[src/rtl/display_capture_if.sv]
// Scan-side and result-side signals of the 7-segment display capture monitor.
// The master drives the display scan. The slave is the capture block.
interface display_capture_if;
    logic [3:0]  digit_select;
    logic [6:0]  led_select;
    logic [13:0] number;
    logic        number_valid;
    logic        number_changed;
    logic        digit_err;
    logic        stale;

    modport master (
        output digit_select, led_select,
        input  number, number_valid, number_changed, digit_err, stale
    );

    modport slave (
        input  digit_select, led_select,
        output number, number_valid, number_changed, digit_err, stale
    );
endinterface

[src/rtl/display_capture.sv]
// Watches a multiplexed 4-digit 7-segment scan, debounces each digit and
// converts a complete frame into a binary value with change/stale reporting.
module display_capture #(
    parameter int SETTLE_CYCLES = 4,
    parameter int FRAME_TIMEOUT = 2**21
) (
    input  logic              clk,
    input  logic              reset,
    display_capture_if.slave  dif
);
    localparam int CW = $clog2(SETTLE_CYCLES);
    localparam int TW = $clog2(FRAME_TIMEOUT + 1);
    localparam logic [CW-1:0] CMAX = CW'(SETTLE_CYCLES - 1);
    localparam logic [TW-1:0] TMAX = TW'(FRAME_TIMEOUT);

    typedef enum logic [1:0] {COLLECT, CONVERT, DONE} state_e;

    state_e          state_q, state_d;
    logic [10:0]     prev_q;
    logic [CW-1:0]   cnt_q, cnt_d;
    logic [3:0][3:0] slot_q, slot_d;
    logic [3:0]      cap_q, cap_d;
    logic [1:0]      idx_q, idx_d;
    logic [13:0]     acc_q, acc_d;
    logic [13:0]     number_q, number_d;
    logic            valid_q, valid_d;
    logic            changed_q, changed_d;
    logic            err_q, err_d;
    logic [TW-1:0]   stale_cnt_q, stale_cnt_d;

    logic            sample_en, conv_step, done_ld;
    logic            onehot, same, hit;
    logic [1:0]      sel;
    logic [4:0]      dec;

    // {ok, bcd}; a blank digit reads as zero.
    function automatic logic [4:0] decode(input logic [6:0] seg);
        case (seg)
            7'h40, 7'h7F: decode = {1'b1, 4'd0};
            7'h79:        decode = {1'b1, 4'd1};
            7'h24:        decode = {1'b1, 4'd2};
            7'h30:        decode = {1'b1, 4'd3};
            7'h19:        decode = {1'b1, 4'd4};
            7'h12:        decode = {1'b1, 4'd5};
            7'h02:        decode = {1'b1, 4'd6};
            7'h78:        decode = {1'b1, 4'd7};
            7'h00:        decode = {1'b1, 4'd8};
            7'h10:        decode = {1'b1, 4'd9};
            default:      decode = 5'd0;
        endcase
    endfunction

    always_ff @(posedge clk) begin
        if (reset) begin
            state_q     <= COLLECT;
            prev_q      <= '0;
            cnt_q       <= '0;
            slot_q      <= '0;
            cap_q       <= '0;
            idx_q       <= 2'd3;
            acc_q       <= '0;
            number_q    <= '0;
            valid_q     <= 1'b0;
            changed_q   <= 1'b0;
            err_q       <= 1'b0;
            stale_cnt_q <= '0;
        end else begin
            state_q     <= state_d;
            prev_q      <= {dif.digit_select, dif.led_select};
            cnt_q       <= cnt_d;
            slot_q      <= slot_d;
            cap_q       <= cap_d;
            idx_q       <= idx_d;
            acc_q       <= acc_d;
            number_q    <= number_d;
            valid_q     <= valid_d;
            changed_q   <= changed_d;
            err_q       <= err_d;
            stale_cnt_q <= stale_cnt_d;
        end
    end

    always_comb begin
        state_d = state_q;
        case (state_q)
            COLLECT: if (cap_d == 4'hF) state_d = CONVERT;
            CONVERT: if (idx_q == 2'd0) state_d = DONE;
            default: state_d = COLLECT;
        endcase
    end

    always_comb begin
        sample_en = (state_q == COLLECT);
        conv_step = (state_q == CONVERT);
        done_ld   = (state_q == DONE);
    end

    always_comb begin
        onehot = 1'b1;
        sel    = 2'd0;
        case (dif.digit_select)
            4'b1110: sel = 2'd0;
            4'b1101: sel = 2'd1;
            4'b1011: sel = 2'd2;
            4'b0111: sel = 2'd3;
            default: onehot = 1'b0;
        endcase
        same = ({dif.digit_select, dif.led_select} == prev_q);
        dec  = decode(dif.led_select);

        // Saturating at CMAX gives exactly one sample per dwell.
        if (!onehot || !same || conv_step)
            cnt_d = '0;
        else if (cnt_q == CMAX)
            cnt_d = cnt_q;
        else
            cnt_d = cnt_q + 1'b1;
        hit = sample_en && (cnt_d == CMAX) && (cnt_q != CMAX);

        slot_d      = slot_q;
        cap_d       = cap_q;
        err_d       = 1'b0;
        acc_d       = acc_q;
        idx_d       = idx_q;
        number_d    = number_q;
        valid_d     = 1'b0;
        changed_d   = 1'b0;

        if (hit) begin
            if (dec[4]) begin
                slot_d[sel] = dec[3:0];
                cap_d[sel]  = 1'b1;
            end else begin
                err_d       = 1'b1;
                cap_d[sel]  = 1'b0;
            end
        end

        // idx wraps 0 -> 3, ready for the next frame.
        if (conv_step) begin
            acc_d = (acc_q << 3) + (acc_q << 1) + {10'd0, slot_q[idx_q]};
            idx_d = idx_q - 2'd1;
        end

        if (done_ld) begin
            number_d  = acc_q;
            valid_d   = 1'b1;
            changed_d = (acc_q != number_q);
            cap_d     = '0;
            acc_d     = '0;
        end

        if (done_ld)
            stale_cnt_d = '0;
        else if (stale_cnt_q == TMAX)
            stale_cnt_d = stale_cnt_q;
        else
            stale_cnt_d = stale_cnt_q + 1'b1;
    end

    assign dif.number         = number_q;
    assign dif.number_valid   = valid_q;
    assign dif.number_changed = changed_q;
    assign dif.digit_err      = err_q;
    assign dif.stale          = (stale_cnt_q == TMAX);
endmodule
[src/flat_wrapper.sv]
// flat-port wrapper written by rule: the top's interface ports become plain ports
module display_capture_flat 
#(
    parameter int SETTLE_CYCLES = 4,
    parameter int FRAME_TIMEOUT = 2**21
)
  (clk, reset, dif_digit_select, dif_led_select, dif_number, dif_number_valid, dif_number_changed, dif_digit_err, dif_stale);
  display_capture_if dif_i ();
  input  logic clk;
  input  logic reset;
  input wire logic [$bits(dif_i.digit_select)-1:0] dif_digit_select;
  input wire logic [$bits(dif_i.led_select)-1:0] dif_led_select;
  output wire logic [$bits(dif_i.number)-1:0] dif_number;
  output wire logic [$bits(dif_i.number_valid)-1:0] dif_number_valid;
  output wire logic [$bits(dif_i.number_changed)-1:0] dif_number_changed;
  output wire logic [$bits(dif_i.digit_err)-1:0] dif_digit_err;
  output wire logic [$bits(dif_i.stale)-1:0] dif_stale;
  assign dif_i.digit_select = dif_digit_select;
  assign dif_i.led_select = dif_led_select;
  assign dif_number = dif_i.number;
  assign dif_number_valid = dif_i.number_valid;
  assign dif_number_changed = dif_i.number_changed;
  assign dif_digit_err = dif_i.digit_err;
  assign dif_stale = dif_i.stale;
  display_capture #(.SETTLE_CYCLES(SETTLE_CYCLES), .FRAME_TIMEOUT(FRAME_TIMEOUT)) u_core (.clk(clk), .reset(reset), .dif(dif_i));
endmodule
[config.mk]
export PLATFORM = asap7
export DESIGN_NAME = display_capture_flat
export DESIGN_NICKNAME = d
export VERILOG_FILES = /design/src/rtl/display_capture_if.sv /design/src/rtl/display_capture.sv /design/src/flat_wrapper.sv
export SDC_FILE = /design/constraint.sdc
export NUM_CORES = 1
export LEC_CHECK = 0
export BUFFER_PORTS_ARGS = -buffer_cell BUFx2_ASAP7_75t_R
export CAP_MARGIN = 20
export CORE_MARGIN = 1
export CORE_UTILIZATION = 25
export CORNER = BC
export CTS_CLUSTER_DIAMETER = 20
export CTS_CLUSTER_SIZE = 10
export DETAILED_ROUTE_END_ITERATION = 8
export PLACE_DENSITY_LB_ADDON = 0.12
export SLEW_MARGIN = 0
export SYNTH_ARGS = -nofsm -noshare
export SYNTH_HDL_FRONTEND = slang
export SYNTH_SLANG_ARGS = --single-unit
[constraint.sdc]
# times in ps, capacitances in fF
create_clock -name clk -period 894 [get_ports clk]
set_input_delay 178.8 -clock clk [delete_from_list [all_inputs] [get_ports clk]]
set_output_delay 178.8 -clock clk [all_outputs]
set_load 2 [all_outputs]
# ---- After elaboration in Yosys (flattened, before gate mapping)
# Index checks and enable logic that the tools add are counted.
dict set report word_totals {
  regBits 90
  latch_bits 0
  ramBits 0
  mem_bits_ro 0
  inputBits 13
  output_inout_bits 18
  n_memories 0
}
dict set report op_classes {
  add_sub_neg 5
  n_mul 0
  n_div 0
  order_cmp 3
  n_eq_ne 25
  shift 0
  n_mux 20
  bitwise_logic 5
  reduce_logical 17
}
# operator count
set ops {}
lappend ops {{5-bit one-hot mux with 10 select lines} 1}
lappend ops {{7-bit equality test, second input constant} 4}
lappend ops {{22-bit by 1-bit adder with 22-bit output, second input constant} 1}
lappend ops {{22-bit equality test, second input constant} 1}
lappend ops {{7-bit by 5-bit equality test with 1-bit output, second input constant} 3}
lappend ops {{4-bit two-way mux} 5}
lappend ops {{16-bit bitwise mux} 1}
lappend ops {{4-bit equality test, second input constant} 4}
lappend ops {{14-bit adder} 1}
lappend ops {{14-bit by 4-bit adder with 14-bit output} 1}
lappend ops {{7-bit by 6-bit equality test with 1-bit output, second input constant} 2}
lappend ops {{14-bit inequality test} 1}
lappend ops {{11-bit equality test} 1}
lappend ops {{4-bit binary-select mux with 2-bit select} 1}
lappend ops {{4-bit demux with 2-bit select} 1}
lappend ops {{2-bit two-way mux} 4}
lappend ops {{2-bit OR reduction} 4}
lappend ops {{7-bit by 2-bit equality test with 1-bit output, second input constant} 1}
lappend ops {{7-bit zero test} 1}
lappend ops {{2-bit equality test, second input constant} 3}
lappend ops {{2-bit by 3-bit less-than comparator with 1-bit output, second input constant} 2}
lappend ops {{2-bit inequality test, second input constant} 3}
lappend ops {{2-bit one-hot mux with 3 select lines} 1}
lappend ops {{4-bit AND} 1}
lappend ops {{other kinds (17)} 27}

# ---- Longest topological paths before layout
# Gate-level depths: netlist of the first run.
dict set report logic_depth {
  depth_word 15
  mapped_depth 16
  ltp_nobuf 14
}

# ---- Worst setup path before layout of the first run
# Ideal clock, no wire load.
dict set report synth_timing {
  path_kind {input to register}
  from {input dif_digit_select[3]}
  to {register u_core.state_q[0]}
  arrival_time_ps 391.1
  slack_ps 487.9
  stages 9
  path_buffers 1
  cell_sequence {BUFx2 XOR2x2 OA211x2 AO21x1 AND5x1 AND5x1 OR2x2 AND5x1 OA21x2}
}
dict set report synth_via {
  elab_chain_len 15
  word_cells_on_any_way 30
  cone_classes {order compare (2); eq/ne (8); mux (8); bitwise (3); reduce/logical (9)}
}
# element line_no
set synth_rtl {}
lappend synth_rtl {{start, declared} flat_wrapper.sv:11} ;# input wire logic [$bits(dif_i.digit_select)-1:0] dif_digit_select;
lappend synth_rtl {{parallel branches: the longest is 10 deep, another holds 2-bit by 3-bit less-than comparator with 1-bit output} -}
lappend synth_rtl {{4-bit two-way mux (*)} display_capture.sv:129} ;# if (hit) begin
lappend synth_rtl {{4-bit two-way mux (*)} display_capture.sv:145} ;# if (done_ld) begin
lappend synth_rtl {{4-bit equality test (*)} display_capture.sv:86} ;# COLLECT: if (cap_d == 4'hF) state_d = CONVERT;
lappend synth_rtl {{2-bit inequality test (no line) (*)} -}
lappend synth_rtl {{2-bit AND reduction (no line) (*)} -}
lappend synth_rtl {{end signal, assigned} display_capture.sv:68} ;# state_q <= state_d;
lappend synth_rtl {{end, declared} display_capture.sv:18} ;# state_e state_q, state_d;
# Every way passes the cells marked *.
# A chain may end at the register's enable or synchronous reset.

# ---- Worst setup path after layout of the first run
dict set report layout_timing {
  from {register u_core.idx_q[1]}
  to {register u_core.acc_q[12]}
}
dict set report layout_via {
  elab_chain_len 3
}
# element line_no
set layout_rtl {}
lappend layout_rtl {{start, declared} display_capture.sv:23} ;# logic [1:0] idx_q, idx_d;
lappend layout_rtl {{start signal, assigned} display_capture.sv:73} ;# idx_q <= idx_d;
lappend layout_rtl {{4-bit binary-select mux with 2-bit select} display_capture.sv:141} ;# acc_d = (acc_q << 3) + (acc_q << 1) + {10'd0, slot_q[idx_q]};
lappend layout_rtl {{4-bit two-way mux (implied by the code)} display_capture.sv:141}
lappend layout_rtl {{14-bit by 4-bit adder with 14-bit output} display_capture.sv:141}
lappend layout_rtl {{end signal, assigned} display_capture.sv:61} ;# acc_q <= '0;
lappend layout_rtl {{end signal, assigned} display_capture.sv:74} ;# acc_q <= acc_d;
lappend layout_rtl {{end, declared} display_capture.sv:24} ;# logic [13:0] acc_q, acc_d;
# No other way between the ends. The select of a mux whose other input is x is not followed.

==> Flow_metrics.wiki, run 1 <==
{| class="wikitable"
! Metric !! Value
|-
| Outcome || complete, no violations
|-
| Sequential cell area fraction in the yosys report || 0.3487
|-
| Clk slew on worst S/H paths || 23 ps
|-
| Fin util || 0.2758
|-
| Post-CTS resize count || 0
|-
| Reg-to-reg endpoint || u_core.acc_q[12]$_SDFFE_PP0P_
|-
| Clock sink total || 90
|-
| Clk_skew || 3.569 ps
|-
| Setup repair after global routing missed its margin || no
|-
| Worst endpoint data arrival time || 463 ps
|-
| Total CTS buffers || 9
|-
| Std-Cell Rows || 63
|-
| Cells after synthesis || 585
|-
| Full die area || 374.4 um^2
|-
| Number of different library cells in the post-synthesis netlist || 38
|-
| Port Buf Inserts || 30
|-
| GRT Total Usage || 0.05033
|-
| Cell chosen for the clock root || BUFx4_ASAP7_75t_R
|-
| Number of cells traversed by the worst hold path || 1
|-
| Largest net degree at the start of global routing || 46
|-
| Count of cells along the worst register-to-register path || 13
|-
| Max_slew headroom || 0.4643
|-
| CP Class || reg -> reg
|-
| Crit-path leading delay family || compound AO/OA/AOI/OAI gates
|-
| Drc violations || 0
|-
| Post-layout worst setup margin || 480.2 ps
|-
| Post-synthesis net count || 602
|-
| Insertion delay of the later-clocked pin in the worst-skew pair || 50 ps
|-
| Power Density || 3635 nW/um^2
|-
| Placeable core region || 293.9 um^2
|-
| Critical path's largest stage delay || 74 ps
|-
| Clock tree from TritonCTS || built
|-
| Number of cells on the critical path || 13
|-
| Number of iterations in the first detailed-routing pass || 4
|-
| Total detailed-routing wirelength || 1.509 mm
|-
| Fill cell count || 1,351
|-
| Share of layout cells above drive strength 1 || 0.3586
|-
| Worst path slowest cell || DFFHQNx1_ASAP7_75t_R
|-
| Setup slack after placement || 468.7 ps
|-
| Dominant cells by area after synthesis || DFFHQNx1_ASAP7_75t_R (35%), XOR2x2_ASAP7_75t_R (6.6%), OA211x2_ASAP7_75t_R (5.6%), NAND2x1_ASAP7_75t_R (4.9%), XNOR2x2_ASAP7_75t_R (4.7%)
|-
| Data required time of the worst path || 943 ps
|-
| Routed length per instance || 2.096 um
|-
| Buffer count from post-CTS setup fixing || 0
|-
| Global route overflow || 0
|-
| Dominant synthesized flop cell || DFFHQNx1_ASAP7_75t_R
|-
| Slew Limit Fails || 0
|-
| Most area-hungry cell type in the Yosys netlist || DFFHQNx1_ASAP7_75t_R
|-
| Placed wire-length estimate || 1.108 mm
|-
| Critical path launch point type || flop
|-
| H-Tree Level Count || 3
|-
| Aggregate negative setup slack || 0 ps
|-
| Post-Synthesis Cell Area || 75.26 um^2
|-
| Maximum capacitance violations || 0
|-
| Global placer's final weighted congestion || 0.5226
|-
| Final Critical Period || 413.8 ps
|-
| Hold_buf cts || 0
|-
| Tightest Pin Transition || 171.4 ps
|-
| Via count of the first global-routing pass || 4,634
|-
| Area occupied by registers || 26.24 um^2
|-
| Launch point of the worst reg-to-reg path || u_core.idx_q[1]$_SDFFE_PP1P_
|-
| Vias/cell || 6.840
|-
| Multi-input gate area in the final layout || 43.35 um^2
|-
| Average footprint of a synthesized cell || 0.1287 um^2
|-
| Endpoint class of the critical path || flop
|-
| P_leak || 55.28 nW
|-
| FF-to-FF setup slack || 480 ps
|-
| Final Setup Violations || 0
|-
| Chain of cells forming the critical path || INVx1 -> AO21x1 -> OA21x2 -> FAx1 -> FAx1 -> INVx1 -> OA211x2 -> AOI221x1 -> OA22x2 -> OA211x2 -> OR4x1 -> AND4x1 -> OR3x1
|-
| Warnings, synthesis || 1
|-
| Initial Utilization || 0.2561
|-
| IR drop worst, VDD || 0.8312 mV
|-
| Detailed Route Iter0 Violations || 107
|-
| Number of hold violations in the final report || 0
|-
| Class of the worst hold path || reg -> reg
|-
| Fraction of registers with async set/reset || 0
|-
| Leading cell type by number of instances after synthesis || DFFHQNx1_ASAP7_75t_R
|-
| Highest clock rate || 2417 MHz
|-
| Detailed-route via count || 4,925
|-
| Combined buffer and inverter count along the critical path || 2
|-
| Global-route wire length before repair || 2.363 mm
|-
| Max FO, Critical Path || 15
|-
| Worst min-delay path endpoint || u_core.dif.number[4]$_SDFFE_PP0P_
|-
| Height of the chip || 19.35 um
|-
| Die width || 19.35 um
|-
| Most used standard cells in the synthesized netlist || DFFHQNx1_ASAP7_75t_R (90), INVx1_ASAP7_75t_R (68), NAND2x1_ASAP7_75t_R (42), BUFx2_ASAP7_75t_R (37), OA211x2_ASAP7_75t_R (36)
|-
| Period Utilization, post-route || 0.4629
|-
| Post-synthesis to final-layout area growth || 7.710%
|-
| Nets || 606
|-
| Antenna cells || 0
|-
| Share of Yosys cell area claimed by the top area cell type || 0.3487
|-
| Beginning of the worst hold path || u_core.dif.number[4]$_SDFFE_PP0P_
|-
| Count of boundary I/O pins || 31
|-
| Number of buffers between clock root and the deepest sink || 2
|-
| Antenna Violating Nets Remaining || 0
|-
| Flops & latches, synth || 90
|}
[per-layer routing]
layer | routed length [um] | GRT usage | part of all wire | vias up
M3 | 701 | 0.09607 | 0.46 | 172
M6 | 0 | 0 | 0 | 0
M4 | 71 | 0.01177 | 0.047 | 25
M1 | - | - | - | 1998
M5 | 30 | 0.01330 | 0.020 | 0
M7 | 0 | 0 | 0 | -
M2 | 705 | 0.1242 | 0.47 | 2730
[cells in the final DEF, fill, tap and decap left out, drive strengths merged, types with 2 or more instances in the layout]
master | netlist | routed
OA22 | 2 | 2
AO221 | 3 | 3
AND5 | 8 | 8
OAI21 | 8 | 8
OR3 | 23 | 23
FA | 4 | 4
AO22 | 10 | 10
DFFHQN | 90 | 90
NOR3 | 2 | 2
AND2 | 35 | 35
XNOR2 | 23 | 23
AND3 | 28 | 28
OA211 | 36 | 36
INV | 68 | 71
AOI22 | 3 | 3
AND4 | 16 | 16
OR4 | 8 | 8
AOI21 | 5 | 5
OA21 | 18 | 18
BUF | 37 | 42
MAJ | 2 | 2
OR2 | 14 | 14
OAI22 | 10 | 10
AO21 | 27 | 27
AO32 | 3 | 3
OR5 | 5 | 5
NOR2 | 21 | 21
XOR2 | 31 | 31
NAND2 | 42 | 42
[layout make-up]
type                       count  area share
clock buffer                  12     0.02500
clock inverter                 4    0.007554
inverter                      68     0.03669
multi-input combinational    390      0.5347
sequential                    90      0.3237
tap                          126     0.04532
timing repair buffer          30     0.02698
[worst max path at each step]
stage / start / end / slack [ps]
after global placement: reset / u_core.acc_q[13]$_SDFFE_PP0P_ / 470
after floorplan: dif_digit_select[3] / u_core.state_q[0]$_SDFFE_PP0P_ / 488
final: u_core.idx_q[1]$_SDFFE_PP1P_ / u_core.acc_q[12]$_SDFFE_PP0P_ / 480
after CTS: u_core.idx_q[1]$_SDFFE_PP1P_ / u_core.acc_q[12]$_SDFFE_PP0P_ / 481
after global routing: u_core.idx_q[1]$_SDFFE_PP1P_ / u_core.acc_q[12]$_SDFFE_PP0P_ / 462
after detailed placement: reset / u_core.acc_q[13]$_SDFFE_PP0P_ / 469
[kinds of logic after synthesis]
kind of cell | count (synthesis) | share of synthesized area
simple gates | 203 | 0.2526
xor+xnor | 54 | 0.1153
buf+inv | 105 | 0.07536
fa+ha+maj | 6 | 0.01434
flops | 90 | 0.3487
compound gates | 127 | 0.1937
[where the power goes]
part / total [mW] / internal, mW / leakage (nW) / switching (mW)
logic: 0.0162 / 0.00722 / 38.4 / 0.00897
clock network: 0.126 / 0.0650 / 2.15 / 0.0606
registers: 0.153 / 0.152 / 14.7 / 0.00120
total: 0.295 / 0.224 / 55.3 / 0.0708
[flip-flops by register name, indices dropped and copies added (netlist names)]
name and cells:
u_core.dif.digit_err 1, u_core.cap_q 4, u_core.cnt_q 2, u_core.dif.number_valid 1
u_core.stale_cnt_q 22, u_core.slot_q 16, u_core.acc_q 14, u_core.dif.number 14
u_core.dif.number_changed 1, u_core.idx_q 2, u_core.prev_q 11, u_core.state_q 2
[through the flow]
step | instance area, um^2 | power, mW | hold slack (ps) | cells
after global routing | 81.06 | 0.3025 | 38.29 | 720
after detailed placement | 78.43 | 0.1754 | 35.93 | 704
final | 81.06 | 0.2947 | 36.78 | 720
after CTS | 81.06 | 0.2974 | 36.39 | 720
after floorplan | 75.26 | 0.1739 | 34.57 | 585
after global placement | 78.43 | 0.1752 | 35.78 | 704
No activity file was read; power rests on OpenSTA's default activity.
==> run 2: changes to the inputs <==
- ABC_AREA: default -> 1
- clock period: 894 -> 357 ps (I/O delays scaled with it)
==> run 2 against run 1 <==
Net effect:
- global-route usage fell by 0.062 points
- combinational power rose to 3.9 times the previous value
- clock power rose by 130%
- sequential share of layout area fell by 3.9 points
- utilization fell by 0.42 points
- clock-buffer cell count fell by 2
- die area rose by 13%
==> Flow_metrics.wiki, run 2 <==
{| class="wikitable"
! Metric !! Value
|-
| Outcome || complete, no violations
|-
| Number of buffers between clock root and the deepest sink || 2
|-
| Final non-filler cell area || 92.10 um^2
|-
| Vias/cell || 6.248
|-
| P_leak || 59.12 nW
|-
| CP Class || reg -> reg
|-
| Clock tree from TritonCTS || built
|-
| FF-to-FF setup slack || 36 ps
|-
| Part of the power in combinational logic || 0.087
|-
| Highest clock rate || 3111 MHz
|-
| Sequential group share of total power || 0.523
|-
| Critical path's largest stage delay || 64 ps
|-
| Most used standard cells in the synthesized netlist || INVx1_ASAP7_75t_R (99), DFFHQNx1_ASAP7_75t_R (90), NOR2x1_ASAP7_75t_R (81), NAND2x1_ASAP7_75t_R (54), OAI21x1_ASAP7_75t_R (34)
|-
| Die width || 20.52 um
|-
| Share of layout cells above drive strength 1 || 0.2855
|-
| Launch point of the worst reg-to-reg path || u_core.idx_q[0]$_SDFFE_PP1P_
|-
| Fraction of registers with async set/reset || 0
|-
| Cells after synthesis || 689
|-
| IR drop worst, VDD || 2.315 mV
|-
| Period Utilization, post-route || 0.9004
|-
| Antenna cells || 0
|-
| Sequential cell area fraction in the yosys report || 0.3059
|-
| Final standard cell count with taps included and fillers excluded || 847
|-
| Most Frequent Cell on Critical Path || AO21x1_ASAP7_75t_R
|-
| Total CTS buffers || 9
|-
| Largest registers in the final layout || u_core.stale_cnt_q x22, u_core.slot_q x16
|-
| Placeable core region || 339.1 um^2
|-
| Total detailed-routing wirelength || 1.650 mm
|-
| GRT Total Usage || 0.04971
|-
| Antenna Violating Nets Remaining || 0
|-
| Reg-to-reg endpoint || u_core.acc_q[10]$_SDFFE_PP0P_
|-
| Number of cells traversed by the worst hold path || 3
|-
| Largest net degree at the start of global routing || 36
|-
| Worst path slowest cell || FAx1_ASAP7_75t_R
|-
| Post-Synthesis Cell Area || 85.79 um^2
|-
| Tightest Pin Transition || 144.9 ps
|-
| Clk slew on worst S/H paths || 24 ps
|-
| Clock sink total || 90
|-
| Std-Cell Rows || 68
|-
| Warnings, synthesis || 1
|-
| Area occupied by registers || 26.24 um^2
|-
| Maximum capacitance violations || 0
|-
| Routed length per instance || 1.948 um
|-
| Hold_buf cts || 0
|-
| Initial Utilization || 0.2530
|-
| Largest register FFs || 22
|-
| Slew Limit Fails || 0
|-
| Switching part of the total || 0.2900
|-
| Psw || 0.2121 mW
|-
| Full die area || 421.2 um^2
|-
| Via count of the first global-routing pass || 5,254
|-
| Beginning of the worst hold path || dif_digit_select[3]
|-
| Post-synthesis to final-layout area growth || 7.359%
|-
| Post-CTS resize count || 0
|-
| Max FO, Critical Path || 12
|-
| Critical path launch point type || flop
|-
| Dominant cells by area after synthesis || DFFHQNx1_ASAP7_75t_R (31%), NOR2x1_ASAP7_75t_R (8.3%), NAND2x1_ASAP7_75t_R (5.5%), INVx1_ASAP7_75t_R (5.0%), XOR2x2_ASAP7_75t_R (4.7%)
|-
| Clk_skew || 4.592 ps
|-
| Highest metal layer used by the detailed router || M5
|-
| Setup repair after global routing missed its margin || no
|-
| Most area-hungry cell type in the Yosys netlist || DFFHQNx1_ASAP7_75t_R
|-
| Insertion delay of the later-clocked pin in the worst-skew pair || 52 ps
|-
| Power Density || 7942 nW/um^2
|-
| Final Setup Violations || 0
|-
| Nets || 723
|-
| Count of cells along the worst register-to-register path || 12
|-
| Number of different library cells in the post-synthesis netlist || 38
|-
| Total M3 wirelength after detailed routing || 817 um
|-
| Internal power component || 0.5193 mW
|-
| H-Tree Level Count || 3
|-
| Power consumption || 0.7315 mW
|-
| Detailed Route Iter0 Violations || 75
|-
| Global route overflow || 0
|-
| Height of the chip || 20.52 um
|-
| Wl on M2 || 733 um
|-
| Routed length on M4 || 72 um
|-
| Worst endpoint data arrival time || 361 ps
|-
| Port Buf Inserts || 30
|-
| Share of Yosys cell area claimed by the top area cell type || 0.3059
|-
| Worst min-delay path endpoint || u_core.prev_q[10]$_SDFF_PP0_
|-
| Detailed-route via count || 5,292
|-
| Max_slew headroom || 0.5470
|-
| Cell chosen for the clock root || BUFx4_ASAP7_75t_R
|-
| Drc violations || 0
|-
| Leading cell type by number of instances after synthesis || INVx1_ASAP7_75t_R
|-
| Cell total after placement || 831
|-
| Commonest cells after routing, fill and taps aside || INVx1_ASAP7_75t_R (99), DFFHQNx1_ASAP7_75t_R (90), NOR2x1_ASAP7_75t_R (81)
|-
| Number of hold violations in the final report || 0
|-
| Buffer count from post-CTS setup fixing || 0
|-
| Global-route wire length before repair || 2.699 mm
|-
| Multi-input gate area in the final layout || 51.53 um^2
|-
| Commonest non-fill, non-tap cell in the layout || INVx1_ASAP7_75t_R
|-
| Number of iterations in the first detailed-routing pass || 3
|-
| Count of boundary I/O pins || 31
|-
| Post-synthesis net count || 706
|-
| Most flops, register || u_core.stale_cnt_q
|-
| Placed wire-length estimate || 1.297 mm
|-
| Cell area reported after detailed placement || 89.56 um^2
|-
| Flops & latches, synth || 90
|-
| Data required time of the worst path || 397 ps
|-
| Chain of cells forming the critical path || BUFx3 -> AO21x1 -> AO21x1 -> AND2x2 -> FAx1 -> FAx1 -> INVx1 -> NAND2x1 -> AOI21x1 -> AO21x1 -> XOR2x2 -> AOI21x1
|-
| Average footprint of a synthesized cell || 0.1245 um^2
|-
| Aggregate negative setup slack || 0 ps
|-
| Fill cell count || 1,547
|-
| Dominant synthesized flop cell || DFFHQNx1_ASAP7_75t_R
|-
| Endpoint class of the critical path || flop
|-
| Class of the worst hold path || in -> reg
|-
| Final Critical Period || 321.5 ps
|-
| Final Hold Slack || 36.99 ps
|-
| Relative contribution of the clock network to total power || 0.390
|-
| Global placer's final weighted congestion || 0.5505
|}
[run 2: changes by cell type after synthesis, moves of 20 or more]
cell and change:
NOR2x1_ASAP7_75t_R +60, INVx1_ASAP7_75t_R +31, OA211x2_ASAP7_75t_R -29, AOI21x1_ASAP7_75t_R +27, OAI21x1_ASAP7_75t_R +26, BUFx2_ASAP7_75t_R -20
[run 2: critical path, delay by kind of cell (launching register included)]
family	cells	cell delay (ps)
compound gates	5	76
fa+ha+maj	2	93
xor+xnor	1	20
buf+inv	2	44
flops	1	44
simple gates	2	31
[run 2: how the worst max path moves through the flow]
stage	slack, ps	to	from	cells after the start
floorplan	38	u_core.acc_q[10]$_SDFFE_PP0P_	u_core.idx_q[0]$_SDFFE_PP1P_	13
detailed placement	37	u_core.acc_q[10]$_SDFFE_PP0P_	u_core.idx_q[0]$_SDFFE_PP1P_	12
CTS	34	u_core.acc_q[10]$_SDFFE_PP0P_	u_core.idx_q[0]$_SDFFE_PP1P_	12
global route	22	u_core.acc_q[10]$_SDFFE_PP0P_	u_core.idx_q[0]$_SDFFE_PP1P_	12
finish	36	u_core.acc_q[10]$_SDFFE_PP0P_	u_core.idx_q[0]$_SDFFE_PP1P_	12
global placement	40	u_core.acc_q[12]$_SDFFE_PP0P_	u_core.idx_q[0]$_SDFFE_PP1P_	12
[run 2: cells by family after synthesis]
logic type,share of synthesized area
flip-flops,0.3059
buffers and inverters,0.09347
adder cells (fa/ha/maj),0.009517
XOR/XNOR,0.07716
AO/OA/AOI/OAI,0.2051
AND/OR/NAND/NOR,0.3088
[run 2: final cells by class]
class                   instances  share of cell area
inverters                     110             0.05556
clock inverters                 6             0.01282
flip-flops and latches         90              0.2849
clock buffers                  10             0.01472
repair buffers                 36             0.02944
well taps                     136             0.04306
multi-input cells             459              0.5594
[run 2: per-layer routing]
metal	vias to the layer above	global-route usage
M1	2218	-
M2	2922	0.1150
M3	136	0.1007
M4	16	0.01502
M5	0	0.01015
M6	0	0
M7	-	0
[run 2: metrics by stage]
stage / setup slack, ps / utilization
2_1_floorplan: 37.93 / -
3_3_place_gp: 39.74 / 0.2641
3_5_place_dp: 37.25 / 0.2641
4_1_cts: 33.92 / 0.2716
5_1_grt: 22.35 / 0.2716
6_report: 35.54 / 0.2716
[run 2: power by group through the flow]
stage / Clock (mW) / Combinational [mW] / Sequential [mW]
after global routing: 0.303 / 0.0675 / 0.383
after CTS: 0.292 / 0.0647 / 0.383
after floorplan: 0 / 0.0579 / 0.398
after detailed placement: 0 / 0.0646 / 0.398
final: 0.285 / 0.0638 / 0.383
after global placement: 0 / 0.0643 / 0.398
==> run 3: changes to the inputs <==
- CORE_UTILIZATION: 25 -> 45
- REMOVE_ABC_BUFFERS: default -> 1
==> run 3 against run 2 <==
Net effect:
- maximum frequency is 5.0% lower
- critical path type unchanged
- power is 5.8% lower
- setup slack worse by 17 ps
- non-clock buffer count is 1 lower
==> Flow_metrics.wiki, run 3 (synthesis results as in run 2) <==
{| class="wikitable"
! Metric !! Value
|-
| Total M3 wirelength after detailed routing || 753 um
|-
| Share of layout cells above drive strength 1 || 0.2845
|-
| Commonest non-fill, non-tap cell in the layout || INVx1_ASAP7_75t_R
|-
| Class of the worst hold path || reg -> reg
|-
| Fill cell count || 989
|-
| H-Tree Level Count || 3
|-
| Final non-filler cell area || 90.18 um^2
|-
| Post-synthesis to final-layout area growth || 5.115%
|-
| Worst path slowest cell || DFFHQNx1_ASAP7_75t_R
|-
| Global route overflow || 0
|-
| Clk_skew || 3.810 ps
|-
| Worst min-delay path endpoint || u_core.dif.number[13]$_SDFFE_PP0P_
|-
| Most flops, register || u_core.stale_cnt_q
|-
| Vias/cell || 6.563
|-
| Number of iterations in the first detailed-routing pass || 2
|-
| Placed wire-length estimate || 1.150 mm
|-
| Detailed-route via count || 5,316
|-
| Switching part of the total || 0.2717
|-
| Most Frequent Cell on Critical Path || AO21x1_ASAP7_75t_R
|-
| GRT Total Usage || 0.07654
|-
| Antenna Violating Nets Remaining || 0
|-
| Std-Cell Rows || 50
|-
| Beginning of the worst hold path || u_core.dif.number[13]$_SDFFE_PP0P_
|-
| Total CTS buffers || 9
|-
| GR M4 Demand/Resource || 0.01590
|-
| Wl on M2 || 632 um
|-
| Period Utilization, post-route || 0.9474
|-
| Critical path's largest stage delay || 69 ps
|-
| Max FO, Critical Path || 9
|-
| Fin util || 0.4851
|-
| Crit-path leading delay family || adder cells
|-
| CP Class || reg -> reg
|-
| Number of hold violations in the final report || 0
|-
| Global-route wire length before repair || 2.492 mm
|-
| Total detailed-routing wirelength || 1.476 mm
|-
| Relative contribution of the clock network to total power || 0.353
|-
| Largest registers in the final layout || u_core.stale_cnt_q x22, u_core.slot_q x16
|-
| Maximum capacitance violations || 0
|-
| Detailed Route Iter0 Violations || 67
|-
| P_leak || 58.61 nW
|-
| Internal power component || 0.5016 mW
|-
| Count of cells along the worst register-to-register path || 12
|-
| Max_slew headroom || 0.5510
|-
| Hold_buf cts || 0
|-
| Reg-to-reg endpoint || u_core.acc_q[10]$_SDFFE_PP0P_
|-
| Launch point of the worst reg-to-reg path || u_core.idx_q[1]$_SDFFE_PP1P_
|-
| Post-CTS resize count || 0
|-
| Outcome || complete, no violations
|-
| Largest register FFs || 22
|-
| Setup repair after global routing missed its margin || no
|-
| M2 track demand over resource in global routing || 0.1735
|-
| Final Critical Period || 338.2 ps
|-
| Routed length per instance || 1.822 um
|-
| Number of buffers between clock root and the deepest sink || 2
|-
| Global Route M3 Usage || 0.1616
|-
| Full die area || 249.9 um^2
|-
| Endpoint class of the critical path || flop
|-
| Largest net degree at the start of global routing || 36
|-
| Worst endpoint data arrival time || 375 ps
|-
| Buffer count from post-CTS setup fixing || 0
|-
| FF-to-FF setup slack || 19 ps
|-
| Chain of cells forming the critical path || INVx4 -> AO21x1 -> AO21x1 -> AND2x2 -> FAx1 -> FAx1 -> INVx1 -> NAND2x1 -> AOI21x1 -> AO21x1 -> XOR2x2 -> AOI21x1
|-
| Placeable core region || 185.9 um^2
|-
| Sequential group share of total power || 0.556
|-
| Routed length on M4 || 62 um
|-
| Global placer's final weighted congestion || 0.5382
|-
| Number of cells traversed by the worst hold path || 1
|-
| Initial Utilization || 0.4615
|-
| Data required time of the worst path || 394 ps
|-
| Antenna cells || 0
|-
| Clock tree from TritonCTS || built
|-
| Via count of the first global-routing pass || 5,322
|-
| Critical path launch point type || flop
|-
| Psw || 0.1871 mW
|-
| IR drop worst, VDD || 2.134 mV
|-
| Insertion delay of the later-clocked pin in the worst-skew pair || 50 ps
|-
| Commonest cells after routing, fill and taps aside || INVx1_ASAP7_75t_R (99), DFFHQNx1_ASAP7_75t_R (90), NOR2x1_ASAP7_75t_R (81)
|-
| Die width || 15.81 um
|-
| Power Density || 7638 nW/um^2
|-
| Nets || 722
|-
| Highest clock rate || 2956 MHz
|-
| Port Buf Inserts || 30
|-
| Tightest Pin Transition || 143.7 ps
|-
| Final Setup Violations || 0
|-
| Clock sink total || 90
|-
| Drc violations || 0
|-
| Height of the chip || 15.81 um
|-
| Clk slew on worst S/H paths || 21 ps
|-
| GRT busiest layer || M2
|-
| Cell area reported after detailed placement || 88.43 um^2
|-
| Slew Limit Fails || 0
|-
| Cell chosen for the clock root || BUFx4_ASAP7_75t_R
|-
| Combined buffer and inverter count along the critical path || 2
|-
| Part of the power in combinational logic || 0.092
|-
| Count of boundary I/O pins || 31
|}
[run 3: cell types whose count changed in the layout (fill, tap and decap cells not counted), sizes merged]
| cell | delta |
|---|---|
| BUF | +1 |
| CKINVDC | -2 |
[run 3: metal layers]
| metal | part of all wire | up-vias |
|---|---|---|
| M1 | - | 2216 |
| M2 | 0.43 | 2944 |
| M3 | 0.51 | 127 |
| M4 | 0.042 | 29 |
| M5 | 0.020 | 0 |
| M6 | 0 | 0 |
| M7 | 0 | - |
[run 3: per-stage QoR]
step                      instances  total power, mW  worst slack, ps  hold slack, ps  TNS, ps
after global routing            810           0.7063            4.385           36.50        0
after floorplan                 659           0.4461           -4.230           35.23   -8.452
after global placement          794           0.4612            26.51           36.12        0
final                           810           0.6888            18.76           37.19        0
after CTS                       810           0.6931            17.54           36.62        0
after detailed placement        794           0.4617            18.73           36.54        0
[run 3: cell type report]
type / count / area [um^2] / share of cell area
Tap cell: 100 / 2.916 / 0.03234
Clock inverter: 4 / 0.4082 / 0.004527
Inverter: 110 / 5.118 / 0.05675
Timing Repair Buffer: 35 / 2.624 / 0.02910
Multi-Input combinational cell: 459 / 51.53 / 0.5714
Sequential cell: 90 / 26.24 / 0.2910
Clock buffer: 12 / 1.341 / 0.01487
[run 3: worst max-delay path by stage]
| stage | startpoint | end | slack (ps) | cells after the start |
|---|---|---|---|---|
| 6_report | u_core.idx_q[1]$_SDFFE_PP1P_ | u_core.acc_q[10]$_SDFFE_PP0P_ | 19 | 12 |
| 5_1_grt | u_core.idx_q[1]$_SDFFE_PP1P_ | u_core.acc_q[12]$_SDFFE_PP0P_ | 4 | 12 |
| 4_1_cts | u_core.idx_q[1]$_SDFFE_PP1P_ | u_core.acc_q[10]$_SDFFE_PP0P_ | 18 | 12 |
| 3_5_place_dp | u_core.idx_q[1]$_SDFFE_PP1P_ | u_core.acc_q[10]$_SDFFE_PP0P_ | 19 | 12 |
| 3_3_place_gp | u_core.idx_q[1]$_SDFFE_PP1P_ | u_core.acc_q[10]$_SDFFE_PP0P_ | 27 | 12 |
| 2_1_floorplan | u_core.idx_q[0]$_SDFFE_PP1P_ | u_core.acc_q[10]$_SDFFE_PP0P_ | -4 | 12 |
[run 3: power by group through the flow]
stage,clock network [mW],logic [mW],registers (mW)
after floorplan,0,0.0483,0.398
after global placement,0,0.0632,0.398
after detailed placement,0,0.0636,0.398
after CTS,0.247,0.0637,0.383
after global routing,0.257,0.0661,0.383
final,0.243,0.0632,0.383
[run 3: worst register-to-register path, stage by stage (launching register included)]
cell,delay (ps)
DFFHQNx1_ASAP7_75t_R,69
INVx4_ASAP7_75t_R,17
AO21x1_ASAP7_75t_R,19
AO21x1_ASAP7_75t_R,16
AND2x2_ASAP7_75t_R,15
FAx1_ASAP7_75t_R,64
FAx1_ASAP7_75t_R,30
INVx1_ASAP7_75t_R,19
NAND2x1_ASAP7_75t_R,16
AOI21x1_ASAP7_75t_R,14
AO21x1_ASAP7_75t_R,20
XOR2x2_ASAP7_75t_R,20
AOI21x1_ASAP7_75t_R,8
